`src/rtl/usb_pkt_tx.sv`:
```
// USB packet transmitter: serialises TOKEN, SOF, HANDSHAKE and DATA packets into the byte
// stream for control_t, appending CRC5 (TOKEN/SOF) or CRC16 (DATA).
module usb_pkt_tx #(
    parameter int unsigned MAX_LEN = 1023,
    parameter int unsigned LEN_W   = 10,
    parameter bit          SOF_EN  = 1'b1
) (
    input  logic        clk,
    input  logic        rst_n,
    input  logic [3:0]  tx_pid,
    input  logic [6:0]  tx_addr,
    input  logic [3:0]  tx_endp,
    input  logic [10:0] tx_frame,
    input  logic        tx_zlp,
    input  logic        tx_valid,
    output logic        tx_ready,
    input  logic [7:0]  tx_dat,
    input  logic        tx_dat_valid,
    input  logic        tx_dat_last,
    output logic        tx_dat_ready,
    output logic        tx_to_sop,
    output logic        tx_to_eop,
    output logic        tx_to_valid,
    input  logic        tx_to_ready,
    output logic [7:0]  tx_to_data,
    output logic        tx_con_pid_en,
    output logic [3:0]  tx_con_pid,
    output logic        tx_err
);

    typedef enum logic [2:0] {StIdle, StPid, StTk1, StTk2, StDat, StCrcl, StCrch} state_e;

    // Both CRCs are kept bit-reflected so that bit 0 of the register is the coefficient
    // sent first on the wire; the complement of the register is then the field as sent.
    function automatic logic [4:0] crc5_upd(input logic [4:0] crc, input logic [10:0] f);
        logic [4:0] c;
        c = crc;
        for (int i = 0; i < 11; i++) begin
            if (c[0] ^ f[i]) c = (c >> 1) ^ 5'h14;
            else             c = c >> 1;
        end
        return c;
    endfunction

    function automatic logic [15:0] crc16_upd(input logic [15:0] crc, input logic [7:0] d);
        logic [15:0] c;
        c = crc;
        for (int i = 0; i < 8; i++) begin
            if (c[0] ^ d[i]) c = (c >> 1) ^ 16'hA001;
            else             c = c >> 1;
        end
        return c;
    endfunction

    state_e            state_q, state_d;
    logic [3:0]        pid_q, pid_d;
    logic [10:0]       field_q, field_d;
    logic              zlp_q, zlp_d;
    logic [4:0]        crc5_q, crc5_d;
    logic [15:0]       crc16_q, crc16_d;
    logic [LEN_W-1:0]  cnt_q, cnt_d;
    logic              pid_en_q, pid_en_d;
    logic              err_q, err_d;

    logic              is_sof;
    logic              unsup;
    logic [10:0]       field_in;
    logic              at_max;

    assign is_sof   = (tx_pid == 4'b0101);
    assign unsup    = (tx_pid[1:0] == 2'b00) || (is_sof && !SOF_EN);
    assign field_in = is_sof ? tx_frame : {tx_endp, tx_addr};
    assign at_max   = (cnt_q == LEN_W'(MAX_LEN - 1));

    assign tx_con_pid_en = pid_en_q;
    assign tx_con_pid    = pid_q;
    assign tx_err        = err_q;

    always_ff @(posedge clk or negedge rst_n) begin
        if (!rst_n) begin
            state_q  <= StIdle;
            pid_q    <= '0;
            field_q  <= '0;
            zlp_q    <= 1'b0;
            crc5_q   <= 5'h1F;
            crc16_q  <= 16'hFFFF;
            cnt_q    <= '0;
            pid_en_q <= 1'b0;
            err_q    <= 1'b0;
        end else begin
            state_q  <= state_d;
            pid_q    <= pid_d;
            field_q  <= field_d;
            zlp_q    <= zlp_d;
            crc5_q   <= crc5_d;
            crc16_q  <= crc16_d;
            cnt_q    <= cnt_d;
            pid_en_q <= pid_en_d;
            err_q    <= err_d;
        end
    end

    always_comb begin
        state_d      = state_q;
        pid_d        = pid_q;
        field_d      = field_q;
        zlp_d        = zlp_q;
        crc5_d       = crc5_q;
        crc16_d      = crc16_q;
        cnt_d        = cnt_q;
        pid_en_d     = pid_en_q;
        err_d        = 1'b0;
        tx_ready     = 1'b0;
        tx_to_valid  = 1'b0;
        tx_to_sop    = 1'b0;
        tx_to_eop    = 1'b0;
        tx_to_data   = {~pid_q, pid_q};
        tx_dat_ready = 1'b0;

        unique case (state_q)
            StIdle: begin
                tx_ready = 1'b1;
                if (tx_valid) begin
                    pid_d   = tx_pid;
                    field_d = field_in;
                    zlp_d   = tx_zlp;
                    crc5_d  = crc5_upd(5'h1F, field_in);
                    crc16_d = 16'hFFFF;
                    cnt_d   = '0;
                    if (unsup) begin
                        err_d = 1'b1;
                    end else begin
                        state_d  = StPid;
                        pid_en_d = 1'b1;
                    end
                end
            end
            StPid: begin
                tx_to_valid = 1'b1;
                tx_to_sop   = 1'b1;
                tx_to_eop   = (pid_q[1:0] == 2'b10);
                if (tx_to_ready) begin
                    pid_en_d = 1'b0;
                    case (pid_q[1:0])
                        2'b10:   state_d = StIdle;
                        2'b11:   state_d = zlp_q ? StCrcl : StDat;
                        default: state_d = StTk1;
                    endcase
                end
            end
            StTk1: begin
                tx_to_valid = 1'b1;
                tx_to_data  = field_q[7:0];
                if (tx_to_ready) state_d = StTk2;
            end
            StTk2: begin
                tx_to_valid = 1'b1;
                tx_to_eop   = 1'b1;
                tx_to_data  = {~crc5_q, field_q[10:8]};
                if (tx_to_ready) state_d = StIdle;
            end
            StDat: begin
                tx_to_valid  = tx_dat_valid;
                tx_to_data   = tx_dat;
                tx_dat_ready = tx_to_ready;
                if (tx_dat_valid && tx_to_ready) begin
                    crc16_d = crc16_upd(crc16_q, tx_dat);
                    cnt_d   = cnt_q + LEN_W'(1);
                    if (tx_dat_last) begin
                        state_d = StCrcl;
                    end else if (at_max) begin
                        err_d   = 1'b1;
                        state_d = StCrcl;
                    end
                end
            end
            StCrcl: begin
                tx_to_valid = 1'b1;
                tx_to_data  = ~crc16_q[7:0];
                if (tx_to_ready) state_d = StCrch;
            end
            StCrch: begin
                tx_to_valid = 1'b1;
                tx_to_eop   = 1'b1;
                tx_to_data  = ~crc16_q[15:8];
                if (tx_to_ready) state_d = StIdle;
            end
            default: state_d = StIdle;
        endcase
    end

endmodule

```
`config.mk`:
```
export PLATFORM = ihp-sg13g2
export DESIGN_NAME = usb_pkt_tx
export DESIGN_NICKNAME = d
export VERILOG_FILES = /design/src/rtl/usb_pkt_tx.sv
export SDC_FILE = /design/constraint.sdc
export NUM_CORES = 1
export LEC_CHECK = 0
export BUFFER_PORTS_ARGS = -buffer_cell sg13g2_buf_2
export CAP_MARGIN = 20
export CORE_MARGIN = 20
export CORE_UTILIZATION = 58
export CTS_BUF_LIST = sg13g2_buf_8 sg13g2_buf_16
export CTS_CLUSTER_DIAMETER = 200
export DETAILED_ROUTE_END_ITERATION = 6
export MAX_ROUTING_LAYER = Metal4
export PLACE_DENSITY_LB_ADDON = 0.3
export SLEW_MARGIN = 20
export SYNTH_ARGS = -nofsm -noshare
export SYNTH_HDL_FRONTEND = slang
export SYNTH_SLANG_ARGS = --single-unit
```
`constraint.sdc`:
```
create_clock -name clk -period 1.6 [get_ports clk]
set_input_delay 0.08 -clock clk [delete_from_list [all_inputs] [get_ports clk]]
set_output_delay 0.08 -clock clk [all_outputs]
set_load 0.02 [all_outputs]
```
# Word level (Yosys, flattened, before mapping)
# Index checks and enable logic that the tools add are counted.
[totals]
ff_bits = 52
input_bits = 41
out_inout_bits = 19
word_cells = 167
[classes]
n_addsub = 1
n_eq_ne = 18
n_mux = 88
bitwise_logic = 40
n_reduce_logical = 11
[op_table]
columns = ["operator", "count"]
rows = [
  ["two-way mux 16 bit", 24],
  ["two-way mux 5 bit", 31],
  ["case mux 8 bit (5 select lines)", 1],
  ["case mux 16 bit (2 select lines)", 1],
  ["two-way mux 3 bit", 9],
  ["NOT 2 -> 3 bit", 8],
  ["two-way mux 10 bit", 2],
  ["NOT 1 -> 2 bit", 10],
  ["case mux 10 bit (2 select lines)", 1],
  ["case mux 3 bit (6 select lines)", 1],
  ["bitwise XOR 1 bit", 18],
  ["NOT 8 bit", 2],
  ["two-way mux 1 bit", 12],
  ["!= test 2 bit (second input constant)", 6],
  ["two-way mux 11 bit", 1],
  ["adder 10 x 1 -> 10 bit (second input constant)", 1],
  ["equality test 10 bit (second input constant)", 1],
  ["equality test 3 bit (second input constant)", 3],
  ["case mux 1 bit (2 select lines)", 4],
  ["AND reduction 8 bit", 1],
  ["equality test 3 x 2 -> 1 bit (second input constant)", 2],
  ["case mux 3 bit (2 select lines)", 1],
  ["NOT 5 bit", 1],
  ["OR reduction 5 bit", 1],
  ["other kinds (14)", 16],
]

# Logic depth before layout (Yosys ltp)
# Gate-level depths: netlist (run 1).
[logic_depth]
ltp_word = 43
depth_mapped = 9
mapped_depth_nobuf = 6

# Least setup slack after synthesis (run 1)
# OpenSTA, ideal clock, no wires.
[synth_timing]
kind = "reg-to-reg"
from = "register state_q[1]"
to = "register cnt_q[7]"
setup_ps = 124
arrival_time_ps = 1023
required_time_ps = 1476
setup_slack_ps = 453
stages_incl_launch_ff = 10
path_buffers = 3
synth_period_minus_slack_ps = 1147
path_cell_list = "dfrbpq_1 buf_4 nor3_2 and2_1 buf_4 nor2_1 buf_4 nor2_1 xnor2_1 nor2_1"
[synth_between]
elab_chain_cells = 3
word_cells_on_any_way = 7
classes_between = "eq/ne: 3; mux: 1; reduce/logical: 3"
[synth_rtl]
columns = ["element", "line_no", "source"]
rows = [
  ["from (decl)", "55", "state_e state_q, state_d;"],
  ["from (signal assigned)", "81", "state_q <= StIdle;"],
  ["from (signal assigned)", "91", "state_q <= state_d;"],
  ["equality test 3 bit or zero test 3 bit (tied branches)", "120", "unique case (state_q)"],
  ["!= test 2 bit (no line) or nonzero test 2 bit (tied branches)", "-", ""],
  ["AND reduction 3 bit (no line)", "-", ""],
  ["to (signal assigned)", "97", "cnt_q <= cnt_d;"],
  ["to (decl)", "61", "logic [LEN_W-1:0] cnt_q, cnt_d;"],
]
# Parallel ways exist; a longest one is shown, timed or not.
# A chain may end at the register's enable or synchronous reset.

# Worst setup path after layout (run 1)
[layout_timing]
from = "register state_q[1]"
to = "output port tx_to_data[0]"
[layout_between]
elab_chain_cells = 2
word_cells_on_any_way = 6
classes_between = "eq/ne: 5; mux: 1"
[layout_rtl]
columns = ["element", "line_no", "source"]
rows = [
  ["equality test 3 bit or equality test 3 x 2 -> 1 bit (tied branches)", "120", ""],
  ["case mux 8 bit (5 select lines) *", "120", ""],
  ["to (decl)", "25", "output logic [7:0] tx_to_data,"],
]
# Mark *: on every way between the ends. The rest lies on a longest branch, timed or not.

==> results.toml, run 1 <==
[setup_path]
critPathBufInv = 4
cp_cell_sequence = "buf_1 -> buf_1 -> inv_1 -> nor2_1 -> a22oi_1 -> nor2_1 -> nor2_1 -> o21ai_1 -> buf_2"
cp.arrival_ps = 1410
critPathMaxStageDelay_ps = 250
ff2ff_setup_slack_ps = 230
rr_worst_depth = 6
worstReg2RegEnd = "crc16_q[9]$_DFFE_PN1P_"
crit_family = "buffers and inverters"
critical_path_class = "reg2out"
path_max_fanout = 8
cpMaxStageDelayCell = "dfrbpq_1"
r2r_start = "state_q[0]$_DFFE_PN0P_"
endpoint_kind = "output port"
crit_top_cell = "nor2_1"
cp-start-kind = "flip-flop"
worst_ep_required_time_ps = 1520

[routing]
ant_nets = 0
totalWireLength_um = 12000
drtIter0Drc = 141
highest_layer = "Metal4"
avgViaCountPerCell = 6.41
wl_metal4_um = 738
firstDrtPassIters = 4
wl_per_cell_um = 26.9
drc = 0
wl_metal3_um = 5470
wl_metal2_um = 5780
dr_total_vias = 2852

[global_route]
grt_pass1_wl_um = 19000
gr-total-overflow = 0
grt_max_degree = 9
grt_usage = 0.118
antenna_found_initial = 0
grt_pass1_vias = 2970

[clock_network]
cts_hold_buf = 0
root_buffer = "buf_8"
clk_latency_ps = 170
cts_max_level = 3
cts_tree = "done"
clock_path_buffers = 2
cts_buffers = 9
clkSlewWorstSetupHoldPaths_ps = 30
postCtsSetupRepairBufs = 0
cts_sinks = 52

[power_and_ir_drop]
power.leakage_nw = 240
power.density_mw_per_mm2 = 820
p_total_mw = 5.62
peakVddDrop_v = 0.00826

[synth]
syn_area_sq_mm = 0.00603
synth-seq-cells = 52
ys_seq_area_frac = 0.422
synthFlopType = "dfrbpq_1"
postSynthAreaPerCell_sq_um = 16.6
syn_nets = 404
synth_warnings = 1
syn_inst = 363
synth_cell_types = 28

[floorplanning]
core_sq_mm = 0.0100
nWellTaps = 0
die_area_sq_mm = 0.0202
pin_count = 60
core.rowCount = 26
die_w_um = 142
die_h_um = 142
start_util = 0.603

[timing]
fmax_mhz = 672
hold_viol = 0
worst_pin_slew_ps = 318
relSlewSlack = 0.873
setup_tns_ps = 0
drv_fanout = 0
drv_slew = 0
setup_viol = 0
rsz0062_at_grt = "no"
skew_ps = 2.83
fin_crit_sh = 0.930
period_needed_ps = 1490

[layout]
drive_gt1_frac = 0.175
diodes = 0
layout_commonest_cell = "buf_2"
most-common-layout-cells = "67 x buf_2, 52 x dfrbpq_1, 45 x xnor2_1"
area_growth_pct = 13.7
final_nets = 484

[min_path]
worstHoldEndpoint = "tx_con_pid[3]$_DFFE_PN0P_"
hold_path_depth = 3
hp-class = "in2reg"
worstHoldStart = "tx_pid[3]"

[outcome]
outcome = "finished, final reports clean"

[placement]
hpwl_um = 9810
gp_congestion = 0.726
io_buffers = 59

[job]
max-cap-violations = 0
==> tightest hold or removal path: cells and delay by family <==
kind                   cells  cell delay, ps
AOI/OAI and AO/OA          1              60
buffers and inverters      2             100
==> state kept, by name, summed over array words and instances (netlist names) <==
name	flops
tx_err	1
cnt_q	10
tx_con_pid_en	1
zlp_q	1
field_q	11
tx_con_pid	4
crc16_q	16
crc5_q	5
state_q	3
==> Yosys cell counts, types with 2 or more instances <==
| cell | count | area share |
|---|---|---|
| a21o_1 | 7 | 0.015 |
| a21oi_1 | 11 | 0.017 |
| a221oi_1 | 5 | 0.012 |
| a22oi_1 | 17 | 0.031 |
| and2_1 | 3 | 0.0045 |
| buf_1 | 15 | 0.018 |
| buf_2 | 7 | 0.011 |
| buf_4 | 3 | 0.0072 |
| dfrbpq_1 | 52 | 0.42 |
| inv_1 | 16 | 0.014 |
| mux2_1 | 40 | 0.12 |
| nand2_1 | 34 | 0.041 |
| nand3_1 | 8 | 0.012 |
| nand3b_1 | 2 | 0.0042 |
| nand4_1 | 7 | 0.013 |
| nor2_1 | 25 | 0.030 |
| nor3_1 | 5 | 0.0075 |
| o21ai_1 | 38 | 0.057 |
| xnor2_1 | 45 | 0.11 |
| xor2_1 | 15 | 0.036 |
==> power breakdown <==
group | internal, mW | switching [mW]
logic | 0.989 | 1.21
clock network | 0.422 | 0.314
registers | 2.41 | 0.278
total | 3.82 | 1.80
==> area by class of cell <==
type / count / area, sq um
Clock buffer: 9 / 212
Clock inverter: 4 / 21.8
Fill cell: 479 / 3140
Inverter: 16 / 87.1
Multi-Input combinational cell: 270 / 3190
Sequential cell: 52 / 2550
Timing Repair Buffer: 94 / 804
==> worst max path at each step <==
stage / end / cells past startpoint / startpoint
after floorplan: cnt_q[7]$_DFFE_PN0P_ / 9 / state_q[1]$_DFFE_PN0P_
after global placement: tx_to_data[5] / 8 / state_q[0]$_DFFE_PN0P_
after detailed placement: tx_to_data[7] / 8 / state_q[0]$_DFFE_PN0P_
after CTS: tx_to_data[7] / 8 / state_q[0]$_DFFE_PN0P_
after global routing: tx_to_data[0] / 9 / state_q[1]$_DFFE_PN0P_
final: tx_to_data[0] / 9 / state_q[1]$_DFFE_PN0P_
==> stage by stage <==
stage / hold WS, ps / util / cells / area (sq um) / setup slack [ps]
2_1_floorplan: 176 / - / 363 / 6030 / 453
3_3_place_gp: 275 / 0.661 / 432 / 6610 / 244
3_5_place_dp: 275 / 0.661 / 432 / 6610 / 178
4_1_cts: 85.9 / 0.685 / 445 / 6850 / 28.2
5_1_grt: 96.5 / 0.686 / 445 / 6860 / 1.67
6_report: 97.1 / 0.686 / 445 / 6860 / 113
==> repair_timing <==
item,CTS,global route
endpoints found under the setup margin,2,7
cloned,0,0
gates resized for setup,1,6
==> logic make-up after synthesis <==
kind of cell,count (synthesis),synth area share
compound gates,78,0.131
xor+xnor,60,0.144
buf+inv,41,0.0502
flops,52,0.422
mux,41,0.127
simple gates,91,0.126
==> per-layer routing <==
layer,vias to the layer above,track usage
Metal5,-,-
Metal4,0,0.00634
Metal3,108,0.134
Metal2,1291,0.209
Metal1,1453,-
No activity file was read; power rests on OpenSTA's default activity.
==> inputs of run 2 (changes only) <==
Settings changed: ABC_AREA from default to 1, CORE_UTILIZATION 58 to 50.
==> run 2 against run 1 <==
  * Synthesized cell count is 11% higher
  * Register-to-register slack worse by 40 ps
  * Combinational power is 25% lower
  * Via count is 2.3% higher
  * Critical path type is now reg2reg
==> results.toml, run 2 <==
[layout]
drive_gt1_frac = 0.168
diodes = 0
top_register = "crc16_q"
top_regs = "crc16_q: 16 flops, field_q: 11 flops, cnt_q: 10 flops"
area_growth_pct = 15.7
final_nets = 532
layout_commonest_cell = "nand2_1"
final_util = 0.607
largest_reg_flops = 16
most-common-layout-cells = "85 x nand2_1, 60 x buf_2, 52 x dfrbpq_1"
fin_area_sq_mm = 0.00660

[clock_network]
cts_hold_buf = 0
clock_path_buffers = 2
cts_max_level = 3
cts_tree = "done"
root_buffer = "buf_8"
postCtsSetupRepairBufs = 0
clk_latency_ps = 180
cts_buffers = 9
cts_sinks = 52
clkSlewWorstSetupHoldPaths_ps = 30
ctsResizeCount = 0

[setup_path]
worst_ep_required_time_ps = 1650
path_max_fanout = 7
cp.arrival_ps = 1470
endpoint_kind = "flip-flop"
cp-start-kind = "flip-flop"
critical_path_class = "reg2reg"

[routing]
avgViaCountPerCell = 5.92
drtIter0Drc = 185
firstDrtPassIters = 4
wl_per_cell_um = 23.9
wl_metal4_um = 435
totalWireLength_um = 11800
wl_metal3_um = 5650
wl_metal2_um = 5710
ant_nets = 0
highest_layer = "Metal4"
drc = 0
dr_total_vias = 2917

[min_path]
hp-class = "in2reg"

[floorplanning]
pin_count = 60
core_sq_mm = 0.0109
start_util = 0.525
die_area_sq_mm = 0.0216
die_h_um = 147
nWellTaps = 0
die_w_um = 147
core.rowCount = 27

[timing]
fin_ws_ps = 190
setup_viol = 0
period_needed_ps = 1410
drv_slew = 0
hold_viol = 0
skew_ps = 3.81
fmax_mhz = 709
drv_fanout = 0
setup_tns_ps = 0
rsz0062_at_grt = "no"
fin_crit_sh = 0.882
worst_pin_slew_ps = 336
relSlewSlack = 0.866

[outcome]
outcome = "finished, final reports clean"

[placement]
preCtsSetupSlack_ps = 106
hpwl_um = 9720
io_buffers = 59
dpl_cell_area_sq_mm = 0.00636
gp_congestion = 0.681

[global_route]
grt_pass1_vias = 2946
grt_usage = 0.106
grt_max_degree = 9
antenna_found_initial = 0
gr-total-overflow = 0
grt_pass1_wl_um = 18500

[synth]
yosys.cell_count.top_type = "nand2_1"
postSynthAreaPerCell_sq_um = 14.2
synth_cell_types = 29
syn_area_sq_mm = 0.00571
synth-seq-cells = 52
yosysTopAreaCell = "dfrbpq_1"
synthFlopType = "dfrbpq_1"
ys_seq_area_frac = 0.446
ys_top_cells_by_area = "dfrbpq_1 45%, nand2_1 11%, xnor2_1 7.1%, o21ai_1 4.3%, nor2_1 3.9%"
syn_nets = 444
synth_warnings = 1
syn_inst = 403
synth_top_area_frac = 0.446
synth_common_cells = "85 x nand2_1, 52 x dfrbpq_1, 40 x inv_1, 31 x nor2_1, 28 x xnor2_1"

[job]
max-cap-violations = 0

[power_and_ir_drop]
power_frac_clock = 0.150
combPwrFrac = 0.335
p_total_mw = 4.93
p_int_mw = 3.39
p_sw_mw = 1.54
swShare = 0.313
seqPwrFrac = 0.515
power.density_mw_per_mm2 = 746
peakVddDrop_v = 0.00988
power.leakage_nw = 296
## run 2: cell count changes after synthesis, moves of 11 or more
cell | before | now
a21oi_1 | 11 | 24
nand2_1 | 34 | 85
xnor2_1 | 45 | 28
nand3_1 | 8 | 19
o21ai_1 | 38 | 27
inv_1 | 16 | 40
mux2_1 | 40 | 3
## run 2: worst max-delay path, stage by stage (launching register included)
cell      delay (ps)
dfrbpq_1         210
nor2_2           110
inv_1             80
nor2_2           100
nand2_2           80
inv_2             90
nor2_2            80
inv_4             60
nand2_1           70
inv_1             80
nand2_1          100
nor2b_2           90
xnor2_1          110
nor2_1            40
## run 2: cell type report
cell class | instances | area (sq um)
timing repair buffer | 88 | 748
sequential | 52 | 2550
inverter | 44 | 250
clock inverter | 4 | 21.8
multi-input combinational | 296 | 2830
fill | 608 | 4270
clock buffer | 9 | 212
## run 2: cells by family after synthesis
logic type                after synthesis  share of synthesized area
AOI/OAI and AO/OA                      72                      0.123
xor gates and xnor gates               39                     0.0992
muxes                                   3                    0.00954
and+or+nand+nor                       182                      0.262
buffers and inverters                  55                     0.0601
DFF                                    52                      0.446
## run 2: power groups by stage
stage	clock, mW	sequential [mW]	combinational (mW)
floorplan	0	2.49	1.06
detailed placement	0	2.56	1.66
global placement	0	2.55	1.63
finish	0.739	2.54	1.65
CTS	0.756	2.54	1.66
global route	0.801	2.57	1.83
## run 2: path summary, 6_finish.rpt
path / startpoint / end / slack [ps] / cells after the start
max: state_q[0]$_DFFE_PN0P_ / cnt_q[9]$_DFFE_PN0P_ / 190 / 13
min: tx_to_ready / tx_con_pid_en$_DFFE_PN0P_ / 100 / 2
max reg2reg: state_q[0]$_DFFE_PN0P_ / cnt_q[9]$_DFFE_PN0P_ / 190 / 13
min reg2reg: crc5_q[3]$_DFFE_PN1P_ / crc5_q[3]$_DFFE_PN1P_ / 300 / 2
max in group asynchronous: rst_n / tx_err$_DFF_PN0_ / 980 / 3
min in group asynchronous: rst_n / crc16_q[0]$_DFFE_PN1P_ / 130 / 1
## run 2: through the flow
| stage | hold WS, ps | instances |
|---|---|---|
| floorplan | 159 | 403 |
| global placement | 256 | 480 |
| detailed placement | 276 | 480 |
| CTS | 83.1 | 493 |
| global route | 86.3 | 493 |
| finish | 96.6 | 493 |
## run 2: per-layer routing
metal / vias to the layer above / global-route usage
Metal5: - / -
Metal4: 0 / 0.000215
Metal3: 61 / 0.127
Metal2: 1314 / 0.185
Metal1: 1542 / -
==> inputs of run 3 (changes only) <==
Clock period 1.6 ns to 1.7 ns, I/O delays scaled along.
==> run 3 against run 2 <==
  * Fmax down 5.0%
  * Critical path depth is 2 lower
  * Global-route usage increased by 0.31 points
  * Sequential power decreased by 6%
  * Die area stayed put
  * Clock power decreased by 7.0%
  * Utilization is essentially flat
  * Highest routed layer unchanged
==> results.toml, run 3 (synthesis results as in run 2) <==
[floorplanning]
die_w_um = 147
core_sq_mm = 0.0109
core.rowCount = 27
start_util = 0.525
die_h_um = 147
pin_count = 60
die_area_sq_mm = 0.0216
nWellTaps = 0

[timing]
skew_ps = 3.58
hold_viol = 0
rsz0062_at_grt = "no"
relSlewSlack = 0.834
worst_hold_slack_ps = 85.5
fin_crit_sh = 0.873
drv_slew = 0
setup_viol = 0
setup_tns_ps = 0
fmax_mhz = 674
worst_pin_slew_ps = 417
period_needed_ps = 1480
drv_fanout = 0

[routing]
wl_per_cell_um = 24.5
drc = 0
avgViaCountPerCell = 6.03
firstDrtPassIters = 4
dr_total_vias = 2977
totalWireLength_um = 12100
drtIter0Drc = 198
ant_nets = 0

[layout]
largest_reg_flops = 16
fin_area_sq_mm = 0.00660
final_nets = 533
most-common-layout-cells = "85 x nand2_1, 59 x buf_2, 52 x dfrbpq_1"
drive_gt1_frac = 0.162
fill_cells = 600
diodes = 0
layout_commonest_cell = "nand2_1"
area_growth_pct = 15.7
top_regs = "crc16_q: 16 flops, field_q: 11 flops, cnt_q: 10 flops"
top_register = "crc16_q"

[placement]
hpwl_um = 10000
dpl_cell_area_sq_mm = 0.00637
gp_congestion = 0.687
io_buffers = 59

[global_route]
grt_usage = 0.109
gr-total-overflow = 0
antenna_found_initial = 0
grt_pass1_vias = 3081
grt_pass1_wl_um = 19300
grt_max_degree = 9

[setup_path]
critical_path_class = "reg2reg"
cp-start-kind = "flip-flop"
cp.arrival_ps = 1530
cpMaxStageDelayCell = "dfrbpq_1"
crit_family = "buffers and inverters"
cp_cell_sequence = "nor2_2 -> inv_1 -> nor2_2 -> nand2_2 -> inv_2 -> buf_1 -> buf_1 -> buf_1 -> buf_1 -> nor2_1 -> a21oi_1"
critPathMaxStageDelay_ps = 200
path_max_fanout = 8
critPathBufInv = 6
worst_ep_required_time_ps = 1750
crit_top_cell = "buf_1"
ff2ff_setup_slack_ps = 220
endpoint_kind = "flip-flop"

[clock_network]
clkSlewWorstSetupHoldPaths_ps = 30
ctsResizeCount = 0
clock_path_buffers = 2
postCtsSetupRepairBufs = 0
cts_max_level = 3
root_buffer = "buf_8"
cts_buffers = 9
clk_latency_ps = 170
cts_sinks = 52
cts_hold_buf = 0
cts_tree = "done"

[power_and_ir_drop]
power.density_mw_per_mm2 = 702
power.leakage_nw = 298
peakVddDrop_v = 0.00704
p_total_mw = 4.64

[outcome]
outcome = "finished, final reports clean"

[min_path]
hp-class = "in2reg"

[job]
max-cap-violations = 0
-- run 3: metrics by stage --
step | util | setup slack [ps] | std cells
after floorplan | - | 379 | 403
after global placement | 0.586 | 265 | 481
after detailed placement | 0.586 | 190 | 481
after CTS | 0.607 | 205 | 494
after global routing | 0.607 | 64.8 | 494
final | 0.607 | 216 | 494
-- run 3: report_power, final --
part | switching [mW] | internal (mW) | total [mW]
registers | 0.215 | 2.18 | 2.40
logic | 0.944 | 0.609 | 1.55
clock network | 0.290 | 0.396 | 0.687
-- run 3: worst paths after layout --
check | depth (start not counted) | from | to
max | 11 | state_q[0]$_DFFE_PN0P_ | field_q[0]$_DFFE_PN0P_
min | 2 | tx_to_ready | tx_con_pid_en$_DFFE_PN0P_
max reg2reg | 11 | state_q[0]$_DFFE_PN0P_ | field_q[0]$_DFFE_PN0P_
min reg2reg | 2 | tx_con_pid_en$_DFFE_PN0P_ | tx_con_pid_en$_DFFE_PN0P_
max in group asynchronous | 3 | rst_n | field_q[4]$_DFFE_PN0P_
min in group asynchronous | 1 | rst_n | crc16_q[1]$_DFFE_PN1P_
-- run 3: metal layers --
metal   vias to the layer above  wire, um  global-route usage
Metal4                        0       442             0.00494
Metal2                     1366      6110               0.188
Metal5                        -         0                   -
Metal1                     1546         -                   -
Metal3                       65      5570               0.129
-- run 3: area by class of cell --
type                            count  area [sq um]  area share
Clock buffer                        9           212      0.0322
Multi-Input combinational cell    296          2820       0.427
Timing Repair Buffer               89           753       0.114
Clock inverter                      4          21.8     0.00330
Inverter                           44           250      0.0379
Sequential cell                    52          2550       0.386
